<file path="config.mk">
export PLATFORM = ihp-sg13g2
export DESIGN_NAME = shape_report_ctrl
export DESIGN_NICKNAME = d
export VERILOG_FILES = /design/src/rtl/shape_report_ctrl_pkg.sv /design/src/rtl/sync_2ff.sv /design/src/rtl/shape_report_ctrl.sv
export SDC_FILE = /design/constraint.sdc
export NUM_CORES = 1
export LEC_CHECK = 0
export ABC_CLOCK_PERIOD_IN_PS = 1750
export BUFFER_PORTS_ARGS = -buffer_cell sg13g2_buf_4
export CAP_MARGIN = 15
export CELL_PAD_IN_SITES_DETAIL_PLACEMENT = 1
export CELL_PAD_IN_SITES_GLOBAL_PLACEMENT = 1
export CORE_AREA = 18 18 101 145
export CTS_BUF_LIST = sg13g2_buf_16
export CTS_CLUSTER_SIZE = 4
export DETAILED_ROUTE_END_ITERATION = 8
export DIE_AREA = 0 0 119 163
export PLACE_DENSITY = 0.76
export SLEW_MARGIN = 10
export SYNTH_ARGS = -nofsm -noshare
export SYNTH_HDL_FRONTEND = slang
export SYNTH_SLANG_ARGS = --single-unit
export TNS_END_PERCENT = 5
</file>
<file path="constraint.sdc">
create_clock -name CLK -period 1.75 [get_ports CLK]
set_input_delay 0.0875 -clock CLK [delete_from_list [all_inputs] [get_ports CLK]]
set_output_delay 0.0875 -clock CLK [all_outputs]
set_load 0.01 [all_outputs]
</file>
<file path="src/rtl/shape_report_ctrl_pkg.sv">
// Shared definitions for the shape/colour report controller: result codes,
// handshake FSM states and the reportability rule.
package shape_report_ctrl_pkg;

  localparam logic [2:0] CODE_RED_DIAMOND  = 3'b001;
  localparam logic [2:0] CODE_RED_TRI      = 3'b010;
  localparam logic [2:0] CODE_RED_SQ       = 3'b011;
  localparam logic [2:0] CODE_BLUE_DIAMOND = 3'b100;
  localparam logic [2:0] CODE_BLUE_TRI     = 3'b101;
  localparam logic [2:0] CODE_BLUE_SQ      = 3'b110;
  localparam logic [2:0] CODE_NONE         = 3'b111;

  typedef enum logic [1:0] {
    IDLE = 2'd0,
    LOAD = 2'd1,
    REQ  = 2'd2,
    REL  = 2'd3
  } state_e;

  // "No colour" is only sent to the Arduino when the build asks for it.
  function automatic logic is_reportable(input logic [2:0] code, input logic report_null);
    is_reportable = (code != CODE_NONE) || report_null;
  endfunction

endpackage

</file>
<file path="src/rtl/sync_2ff.sv">
// Two-flop synchroniser for asynchronous level inputs; both stages reset to 0.
module sync_2ff #(
  parameter int WIDTH = 1
) (
  input  logic             CLK,
  input  logic             RESET,
  input  logic [WIDTH-1:0] D,
  output logic [WIDTH-1:0] Q
);

  logic [WIDTH-1:0] meta_r;

  // Metastability filter: D -> meta_r -> Q.
  always_ff @(posedge CLK or posedge RESET) begin
    if (RESET) begin
      meta_r <= {WIDTH{1'b0}};
      Q      <= {WIDTH{1'b0}};
    end else begin
      meta_r <= D;
      Q      <= meta_r;
    end
  end

endmodule

</file>
<file path="src/rtl/shape_report_ctrl.sv">
// Samples the image processor's RESULT once per frame, debounces it and reports
// each newly stable code to the Arduino over a 4-phase REQ/ACK handshake.
module shape_report_ctrl
  import shape_report_ctrl_pkg::*;
#(
  parameter int STABLE_FRAMES  = 3,
  parameter int TIMEOUT_CYCLES = 25_000_000,
  parameter bit REPORT_NULL    = 1'b1
) (
  input  logic       CLK,
  input  logic       RESET,
  input  logic       VGA_VSYNC_NEG,
  input  logic [2:0] RESULT_IN,
  input  logic       ARD_ACK,
  output logic [2:0] ARD_DATA,
  output logic       ARD_REQ,
  output logic [2:0] STABLE_RESULT,
  output logic [7:0] FRAME_COUNT,
  output logic       TIMEOUT_ERR
);

  localparam int               TMO_W      = $clog2(TIMEOUT_CYCLES + 1);
  localparam logic [3:0]       STABLE_MAX = 4'(STABLE_FRAMES);
  localparam logic [TMO_W-1:0] TMO_LAST   = TMO_W'(TIMEOUT_CYCLES - 1);
  localparam logic [TMO_W-1:0] TMO_ONE    = TMO_W'(1'b1);
  localparam logic [TMO_W-1:0] TMO_ZERO   = TMO_W'(1'b0);

  logic             vs_d_r;
  logic             samp_pend_r;
  logic [2:0]       cand_r;
  logic [3:0]       cnt_r;
  logic [2:0]       last_rep_r;
  logic             pend_r;
  logic [2:0]       pend_val_r;
  state_e           state_r;
  logic [TMO_W-1:0] tmo_r;

  logic             ack_sync_s;
  logic             e0_s;
  logic             load_start_s;
  logic [2:0]       cand_nxt_s;
  logic [3:0]       cnt_nxt_s;
  logic             stable_hit_s;
  logic             qualify_s;

  sync_2ff #(.WIDTH(1)) u_ack_sync (
    .CLK   (CLK),
    .RESET (RESET),
    .D     (ARD_ACK),
    .Q     (ack_sync_s)
  );

  assign e0_s         = VGA_VSYNC_NEG & ~vs_d_r;
  assign load_start_s = (state_r == IDLE) && pend_r && !ack_sync_s;

  // Candidate/count update that a sample of RESULT_IN would produce.
  always_comb begin
    cand_nxt_s   = cand_r;
    cnt_nxt_s    = cnt_r;
    stable_hit_s = 1'b0;
    qualify_s    = 1'b0;
    if (RESULT_IN == cand_r) begin
      cand_nxt_s = cand_r;
      cnt_nxt_s  = (cnt_r >= STABLE_MAX) ? STABLE_MAX : cnt_r + 4'd1;
    end else begin
      cand_nxt_s = RESULT_IN;
      cnt_nxt_s  = 4'd1;
    end
    stable_hit_s = (cnt_nxt_s == STABLE_MAX);
    qualify_s    = stable_hit_s && (cand_nxt_s != last_rep_r) &&
                   is_reportable(cand_nxt_s, REPORT_NULL);
  end

  // Frame sampler and debouncer; owns the one-deep pending report slot.
  always_ff @(posedge CLK or posedge RESET) begin
    if (RESET) begin
      vs_d_r        <= 1'b0;
      samp_pend_r   <= 1'b0;
      cand_r        <= CODE_NONE;
      cnt_r         <= 4'd0;
      STABLE_RESULT <= CODE_NONE;
      FRAME_COUNT   <= 8'd0;
      pend_r        <= 1'b0;
      pend_val_r    <= CODE_NONE;
    end else begin
      vs_d_r      <= VGA_VSYNC_NEG;
      samp_pend_r <= e0_s;
      if (load_start_s) begin
        pend_r <= 1'b0;
      end
      // Placed after the load clear so a same-cycle new report stays pending.
      if (samp_pend_r) begin
        FRAME_COUNT <= FRAME_COUNT + 8'd1;
        cand_r      <= cand_nxt_s;
        cnt_r       <= cnt_nxt_s;
        if (stable_hit_s) begin
          STABLE_RESULT <= cand_nxt_s;
        end
        if (qualify_s) begin
          pend_r     <= 1'b1;
          pend_val_r <= cand_nxt_s;
        end else if (cand_nxt_s == last_rep_r) begin
          pend_r <= 1'b0;
        end
      end
    end
  end

  // Handshake FSM; data is launched on entry to LOAD so it leads REQ by a cycle.
  always_ff @(posedge CLK or posedge RESET) begin
    if (RESET) begin
      state_r     <= IDLE;
      ARD_REQ     <= 1'b0;
      ARD_DATA    <= CODE_NONE;
      last_rep_r  <= CODE_NONE;
      tmo_r       <= TMO_ZERO;
      TIMEOUT_ERR <= 1'b0;
    end else begin
      case (state_r)
        IDLE: begin
          tmo_r <= TMO_ZERO;
          if (load_start_s) begin
            ARD_DATA <= pend_val_r;
            state_r  <= LOAD;
          end
        end
        LOAD: begin
          ARD_REQ <= 1'b1;
          tmo_r   <= TMO_ZERO;
          state_r <= REQ;
        end
        REQ: begin
          if (ack_sync_s) begin
            last_rep_r <= ARD_DATA;
            ARD_REQ    <= 1'b0;
            tmo_r      <= TMO_ZERO;
            state_r    <= REL;
          end else if (tmo_r == TMO_LAST) begin
            ARD_REQ     <= 1'b0;
            TIMEOUT_ERR <= 1'b1;
            tmo_r       <= TMO_ZERO;
            state_r     <= IDLE;
          end else begin
            tmo_r <= tmo_r + TMO_ONE;
          end
        end
        REL: begin
          if (!ack_sync_s) begin
            tmo_r   <= TMO_ZERO;
            state_r <= IDLE;
          end else if (tmo_r == TMO_LAST) begin
            TIMEOUT_ERR <= 1'b1;
            tmo_r       <= TMO_ZERO;
            state_r     <= IDLE;
          end else begin
            tmo_r <= tmo_r + TMO_ONE;
          end
        end
        default: begin
          ARD_REQ <= 1'b0;
          tmo_r   <= TMO_ZERO;
          state_r <= IDLE;
        end
      endcase
    end
  end

endmodule
</file>
==> results.cfg, run 1 <==
[floorplanning]
die_area_um2 = 19400
start_util = 0.465
nWellTaps = 0
floorplan.rows = 33
core_area_um2 = 10300
ios = 23
dieHeight_um = 163
dieWidth_um = 119

[critical_path]
r2r_start = tmo_r[0]
worstSetupPathType = flop to flop
path_cells = nand4_1 > nor4_2 > buf_2 > nand4_1 > xor2_1 > nor2_2
cp_num_buf_inv = 1
crit_required_ps = 1840
rr_endpoint = tmo_r[22]
cpPeakStageDelay_ps = 360
crit_path_start_kind = flop
crit_family = simple AND/OR/NAND/NOR gates
crit_top_cell = nand4_1
cp.depth = 6
cp_slowest_cell = nor4_2
cp_max_fo = 8
r2r_slack_ps = 220
arrival_ps = 1620
r2r_cells = 6
worstSetupEndpointType = flop

[sta]
finalHoldViolCount = 0
finalSetupViolCount = 0
slew_headroom = 0.873
rsz0062_at_grt = no
final.setup_skew_ps = 10.9
drv_slew = 0
max_freq_mhz = 656
worst_slack_ps = 225
hold_ws_ps = 154
fin_crit_ps = 1530
drv_fanout = 1
finalCritPeriodShare = 0.872
setup_tns_ps = 0
tightest_slew_ps = 318

[detailed_routing]
num_vias = 1750
final_antenna_net_count = 0
drt-metal2-wl_um = 4840
drc = 0
wl_per_cell_um = 25.6
wl_metal4_um = 54
viasPerCell = 5.99
dr.pass1.iters = 4
drt-initial-drc-count = 103
drt_wl_total_um = 7470
metal3_length_um = 2570

[synthesis]
post-synth-top-area-cell = dfrbpq_1
synth.distinct_cells = 26
netlist_top_cells_area = dfrbpq_1 (60%), xnor2_1 (6.1%), mux2_1 (5.7%)
yosys_warnings = 1
synth_nets = 245
ys_ff_latch = 59
ys_seq_area_frac = 0.603
syn_area_um2 = 4790
synth_top_area_frac = 0.603
avgSynthCellArea_um2 = 20.1
synthCells = 238

[clock_network]
cts.sinks = 59
cts_tree = done
cts-root-buf = buf_16
insertion_delay_ps = 210
clk_path_buf_depth = 2
cts_buffers = 17
cts-resized-gates = 0
h-tree-depth = 4
clk_pin_slew_ps = 20

[run]
maxCapViolCount = 0

[grt]
first_global_vias = 1879
overflow = 0
grt_antenna_before_repair = 0
grt_pass1_wl_um = 12700
grt_start_max_net_pins = 17
track_usage = 0.0606

[run_status]
violations = fanout limit
outcome = finished, violations left

[worst_hold_path]
min_to = STABLE_RESULT[1]
hold_path_startpoint = RESULT_IN[1]
hp-class = primary input to flop
worstHoldPathCells = 3

[place]
hpwlAfterDp_um = 5450
pre_cts_ws_ps = 251
place.port_buffers = 22
dp_cells = 268
gp_congestion = 0.486

[layout]
nets = 296
drive_gt1_frac = 0.158
antenna_cells = 0
final_cells = 292
syn2layout_area_growth_pct = 24.7

[pwr]
peakVddDrop_uv = 13900
cellLeakagePower_uw = 0.291
powerDensity_nw_per_um2 = 787
## stage by stage
stage                     power, uW  instance area, um^2  utilization
after global routing           4870                 5980        0.580
after CTS                      4740                 5980        0.580
after detailed placement       2810                 5150        0.500
after global placement         2790                 5150        0.500
after floorplan                2580                 4790            -
final                          4700                 5980        0.580
## worst min-delay path, cell delays in order
cell and delay (ps):
buf_4 80, inv_1 50, mux2_1 110
## worst max-delay path by stage
stage	startpoint	endpoint	slack, ps
floorplan	RESET	ARD_DATA[0]	420
global placement	tmo_r[0]	tmo_r[22]	310
detailed placement	tmo_r[0]	tmo_r[13]	250
CTS	tmo_r[0]	tmo_r[13]	220
global route	tmo_r[0]	tmo_r[13]	70
finish	tmo_r[0]	tmo_r[22]	220
## routing by layer
layer,up-vias,share of wire,global-route usage
Metal5,-,0,0
Metal2,799,0.65,0.180
Metal3,10,0.34,0.0742
Metal1,941,-,-
Metal4,0,0.0072,0.00147
## final cells by class
cell class              instances  area (um^2)
inverters                      17         92.5
fillers                       618         4320
clock inverters                 5         27.2
clock buffers                  17          771
multi-input cells             156         1730
flip-flops and latches         59         2890
repair buffers                 38          461
## registers in the layout, summed over array words and instances (netlist names), 2 cells and up
name	cells
ARD_DATA	3
FRAME_COUNT	8
STABLE_RESULT	3
cand_r	3
cnt_r	2
last_rep_r	3
pend_val_r	3
state_r	2
tmo_r	25
## Yosys cell counts
master	instances
xor2_1	17
or2_1	2
nand4_1	7
a21oi_1	9
nor4_1	1
or3_1	1
buf_1	4
xnor2_1	20
a22oi_1	1
buf_8	2
nand2b_1	5
nor4_2	1
nor2_1	28
o21ai_1	2
or4_1	1
nand3_1	13
nor3_1	4
inv_1	17
mux2_1	15
nor2b_1	2
nand2_1	16
and2_1	4
and4_1	1
dfrbpq_1	59
and3_1	4
nor2_2	2
## power by group
part / internal (uW) / total [uW] / switching (uW)
clock network: 1410 / 1910 / 500
registers: 2160 / 2290 / 129
logic: 274 / 507 / 232
## cells in the final DEF (no fill, tap or decap), drive strengths merged
cell,n
nor3,4
nor4,2
or4,1
a22oi,1
nand2b,5
nor2b,2
or3,1
dfrbpq,59
and2,4
inv,22
nand2,16
nor2,30
buf,53
xnor2,20
dlygate4sd3,2
and4,1
or2,2
xor2,17
a21oi,9
mux2,15
and3,4
nand4,7
o21ai,2
nand3,13
## logic make-up after synthesis
family,after synthesis,synth area share
DFF,59,0.603
and+or+nand+nor,92,0.170
xor gates and xnor gates,37,0.112
buffers and inverters,23,0.0352
AOI/OAI and AO/OA,12,0.0231
muxes,15,0.0568
## what timing repair did
action                    4_1_cts  5_1_grt
hold endpoints to repair        2        0
setup buffers                   0        0
hold buffers                    2        0
(Power assumes the default switching activity.)
==> run 2, diff against run 1 <==
SETUP_SLACK_MARGIN = 0.4   (was default)
==> run 2 against run 1 <==
Effect of this change:
- the flow still finishes with violations (fanout limit)
- worst hold slack about the same
- die area unchanged
- register-to-register slack improved by 260 ps
- worst setup slack improved by 260 ps
- sequential share of layout area decreased by 0.35 points
- maximum frequency increased by 20%
- via count increased by 2.1%
- clock skew about the same
- first-iteration DRC count decreased by 27%
- largest power group unchanged
==> results.cfg, run 2 (same netlist as run 1, synthesis figures left out) <==
[detailed_routing]
drt-metal2-wl_um = 4870
dr.pass1.iters = 4
wl_metal4_um = 99
metal3_length_um = 2640
wl_per_cell_um = 25.7
drt_wl_total_um = 7610
final_antenna_net_count = 0
drt-initial-drc-count = 75
drc = 0
viasPerCell = 6.03
num_vias = 1786

[run_status]
violations = fanout limit
outcome = finished, violations left

[sta]
finalHoldViolCount = 0
max_freq_mhz = 789
drv_fanout = 1
hold_ws_ps = 154
drv_slew = 0
slew_headroom = 0.907
worst_slack_ps = 483
setup_tns_ps = 0
finalCritPeriodShare = 0.724
finalSetupViolCount = 0
fin_crit_ps = 1270
tightest_slew_ps = 234
final.setup_skew_ps = 10.8
rsz0062_at_grt = yes

[layout]
top_regs = tmo_r (25), FRAME_COUNT (8)
top_register = tmo_r
antenna_cells = 0
final_cell_mix = dfrbpq_1 (59), nor2_1 (28), inv_1 (22), buf_4 (22), xnor2_1 (20)
drive_gt1_frac = 0.166
post-route-util = 0.585
final_common_cell = dfrbpq_1
largest_register_ffs = 25
fillerInstances = 615
nets = 300
syn2layout_area_growth_pct = 25.6

[grt]
grt_antenna_before_repair = 0
track_usage = 0.0612
grt_pass1_wl_um = 12800
grt_start_max_net_pins = 17
first_global_vias = 1893
overflow = 0

[critical_path]
arrival_ps = 1350
cp_max_fo = 5
crit_path_start_kind = flop
crit_start = tmo_r[12]
r2r_start = tmo_r[12]
rr_endpoint = state_r[1]
worstSetupPathType = flop to flop
endpoint = state_r[1]
r2r_slack_ps = 480
r2r_cells = 6
crit_required_ps = 1830
worstSetupEndpointType = flop

[clock_network]
cts.sinks = 59
cts_buffers = 17
clk_path_buf_depth = 2
cts-root-buf = buf_16
clk_pin_slew_ps = 20
cts_tree = done
h-tree-depth = 4
insertion_delay_ps = 210

[place]
place.port_buffers = 22
gp_congestion = 0.486
hpwlAfterDp_um = 5450
pre_cts_ws_ps = 251

[floorplanning]
die_area_um2 = 19400
dieWidth_um = 119
core_area_um2 = 10300
dieHeight_um = 163
start_util = 0.465
floorplan.rows = 33
ios = 23
nWellTaps = 0

[pwr]
cellLeakagePower_uw = 0.288
powerDensity_nw_per_um2 = 782
peakVddDrop_uv = 13900

[worst_hold_path]
hp-class = primary input to flop
hold_path_startpoint = RESULT_IN[1]

[run]
maxCapViolCount = 0
run 2: layer usage:
| layer | global-route usage | part of all wire |
|---|---|---|
| Metal2 | 0.182 | 0.64 |
| Metal5 | 0 | 0 |
| Metal3 | 0.0750 | 0.35 |
| Metal4 | 0.00147 | 0.013 |
run 2: where the power goes:
group	total, uW	internal, uW	switching [uW]
clock	1910	1410	501
sequential	2290	2160	129
combinational	511	278	233
total	4710	3840	864
run 2: worst max-delay path, cell delays in order, from the launching register on:
cell and delay [ps]:
dfrbpq_1 210, nand4_1 180, nor4_1 240, nand4_1 200, buf_1 150, nand3_1 90, nand3_1 70
run 2: cell type report:
class | count | area [um^2] | share of cell area
Clock buffer | 17 | 771 | 0.128
Clock inverter | 5 | 27.2 | 0.00452
Inverter | 17 | 92.5 | 0.0154
Multi-Input combinational cell | 156 | 1750 | 0.290
Sequential cell | 59 | 2890 | 0.480
Timing Repair Buffer | 42 | 492 | 0.0817
run 2: worst min path at each step:
stage                              to  slack, ps  depth (start not counted)
floorplan           u_ack_sync.meta_r        120                          0
global placement    u_ack_sync.meta_r        180                          1
detailed placement  u_ack_sync.meta_r        180                          1
CTS                  STABLE_RESULT[1]        150                          3
global route         STABLE_RESULT[1]        140                          3
finish               STABLE_RESULT[1]        150                          3
run 2: metrics by stage:
step | cells | cell area [um^2] | power (uW)
floorplan | 238 | 4790 | 2580
global placement | 268 | 5150 | 2790
detailed placement | 268 | 5150 | 2810
CTS | 296 | 6010 | 4740
global route | 296 | 6020 | 4870
finish | 296 | 6020 | 4710
run 2: timing repair:
| item | CTS | global route |
|---|---|---|
| pin swaps | 1 | 0 |
| setup buffers | 4 | 0 |
| setup endpoints to repair | 16 | 10 |
| endpoints found under the hold margin | 2 | 0 |
| hold buffers | 2 | 0 |
| gates resized for setup | 0 | 2 |
==> run 3, diff against run 2 <==
ABC_CLOCK_PERIOD_IN_PS = 1210   (was 1750)
clock period = 1.21 ns   (was 1.75 ns; I/O delays follow)
==> run 3 against run 2 <==
Effect of this change:
- the run ends with fanout limit, setup timing unresolved
- worst hold slack worse by 40 ps
- global-route usage up 0.22 points
- die area did not move
- critical path depth is 1 higher
- maximum frequency rose by 1.4%
==> results.cfg, run 3 (same netlist as run 1, synthesis figures left out) <==
[sta]
rsz0062_at_grt = yes
max_freq_mhz = 801
worst_slack_ps = -39.1
final.setup_skew_ps = 8.75
finalSetupViolCount = 1
fin_crit_ps = 1250
tightest_slew_ps = 231
drv_slew = 0
drv_fanout = 1
setup_tns_ps = -39.1
finalCritPeriodShare = 1.03
slew_headroom = 0.908
finalHoldViolCount = 0

[clock_network]
cts_buffers = 17
clk_path_buf_depth = 2
clk_pin_slew_ps = 20
cts.sinks = 59
h-tree-depth = 4
insertion_delay_ps = 210
cts-root-buf = buf_16
cts_tree = done

[layout]
final_cell_mix = dfrbpq_1 (49), buf_1 (31), nor2_1 (22), buf_4 (22)
syn2layout_area_growth_pct = 33.2
multi_input_area_um2 = 1820
final_common_cell = dfrbpq_1
finalInstanceArea_um2 = 6390
fillerInstances = 615
antenna_cells = 0
top_register = tmo_r
drive_gt1_frac = 0.284
seqCellArea_um2 = 2910
largest_register_ffs = 25
top_regs = tmo_r (25), FRAME_COUNT (8)
nets = 328

[grt]
first_global_vias = 2049
overflow = 0
grt_antenna_before_repair = 0
grt_start_max_net_pins = 17
grt_pass1_wl_um = 13300
track_usage = 0.0634

[detailed_routing]
wl_per_cell_um = 26.7
wl_metal4_um = 226
dr.pass1.iters = 4
viasPerCell = 5.88
final_antenna_net_count = 0
drt_wl_total_um = 8640
routed.top_layer = Metal4
drt-initial-drc-count = 78
drt-metal2-wl_um = 5560
metal3_length_um = 2850
drc = 0
num_vias = 1904

[place]
place.port_buffers = 22
gp_congestion = 0.478
hpwlAfterDp_um = 5690
post_dp_cell_area_um2 = 5300

[critical_path]
cp_max_fo = 5
arrival_ps = 1330
crit_path_start_kind = flop
cpPeakStageDelay_ps = 190
crit_family = simple AND/OR/NAND/NOR gates
cp_slowest_cell = dfrbpq_2
path_cells = nand4_1 > nor4_2 > buf_2 > buf_1 > nand3_1 > xnor2_1 > nor2_1
worstSetupPathType = flop to flop
worstSetupEndpointType = flop
crit_required_ps = 1290
cp_num_buf_inv = 2

[pwr]
powerDensity_nw_per_um2 = 1090
cellLeakagePower_uw = 0.264
peakVddDrop_uv = 7130

[run]
maxCapViolCount = 0

[worst_hold_path]
hp-class = primary input to async pin

[floorplanning]
dieWidth_um = 119
die_area_um2 = 19400
start_util = 0.465
core_area_um2 = 10300
dieHeight_um = 163
ios = 23
nWellTaps = 0
floorplan.rows = 33

[run_status]
outcome = finished, violations left
violations = fanout limit, setup timing
run 3: metrics by stage:
stage | setup WS, ps | cells | utilization | hold slack, ps | total power, uW
after CTS | 76.6 | 317 | 0.604 | 106 | 6910
after global placement | 52.3 | 286 | 0.515 | 152 | 4100
final | -39.1 | 324 | 0.620 | 113 | 6970
after floorplan | -60.6 | 238 | - | 92.7 | 3730
after global routing | -94.2 | 324 | 0.620 | 104 | 7200
after detailed placement | 7.68 | 286 | 0.515 | 153 | 4120
run 3: final timing paths:
kind / slack [ps] / from / to / depth (start not counted)
max: -40 / tmo_r[2] / tmo_r[16] / 7
min in group CLK: 130 / RESULT_IN[1] / cand_r[1] / 3
min reg2reg: 200 / u_ack_sync.meta_r / u_ack_sync.Q / 0
max reg2reg: -40 / tmo_r[2] / tmo_r[16] / 7
max in group asynchronous: 710 / RESET / ARD_DATA[1] / 4
min: 110 / RESET / FRAME_COUNT[3] / 2
run 3: cell type report:
type,count,share of cell area
Multi-Input combinational cell,156,0.286
Clock inverter,5,0.00426
Timing Repair Buffer,70,0.118
Sequential cell,59,0.455
Clock buffer,17,0.121
Inverter,17,0.0156
run 3: routing by layer:
metal / track usage / vias to the layer above
Metal5: 0 / -
Metal4: 0 / 0
Metal3: 0.0817 / 28
Metal2: 0.185 / 874
Metal1: - / 1002
run 3: where the power goes:
part           switching (uW)  internal, uW
logic                     398           496
clock network             722          2030
registers                 185          3140
run 3: repair_timing:
action,in CTS,in global routing
pin swaps,8,20
endpoints found under the setup margin,47,51
resized for setup,10,35
endpoints found under the hold margin,3,0
hold buffers,2,0
setup buffers,7,7
run 3: worst register-to-register path, stage by stage (launching register included):
cell and delay, ps:
dfrbpq_2 190, nand4_1 190, nor4_2 200, buf_2 140, buf_1 90, nand3_1 120
xnor2_1 130, nor2_1 80
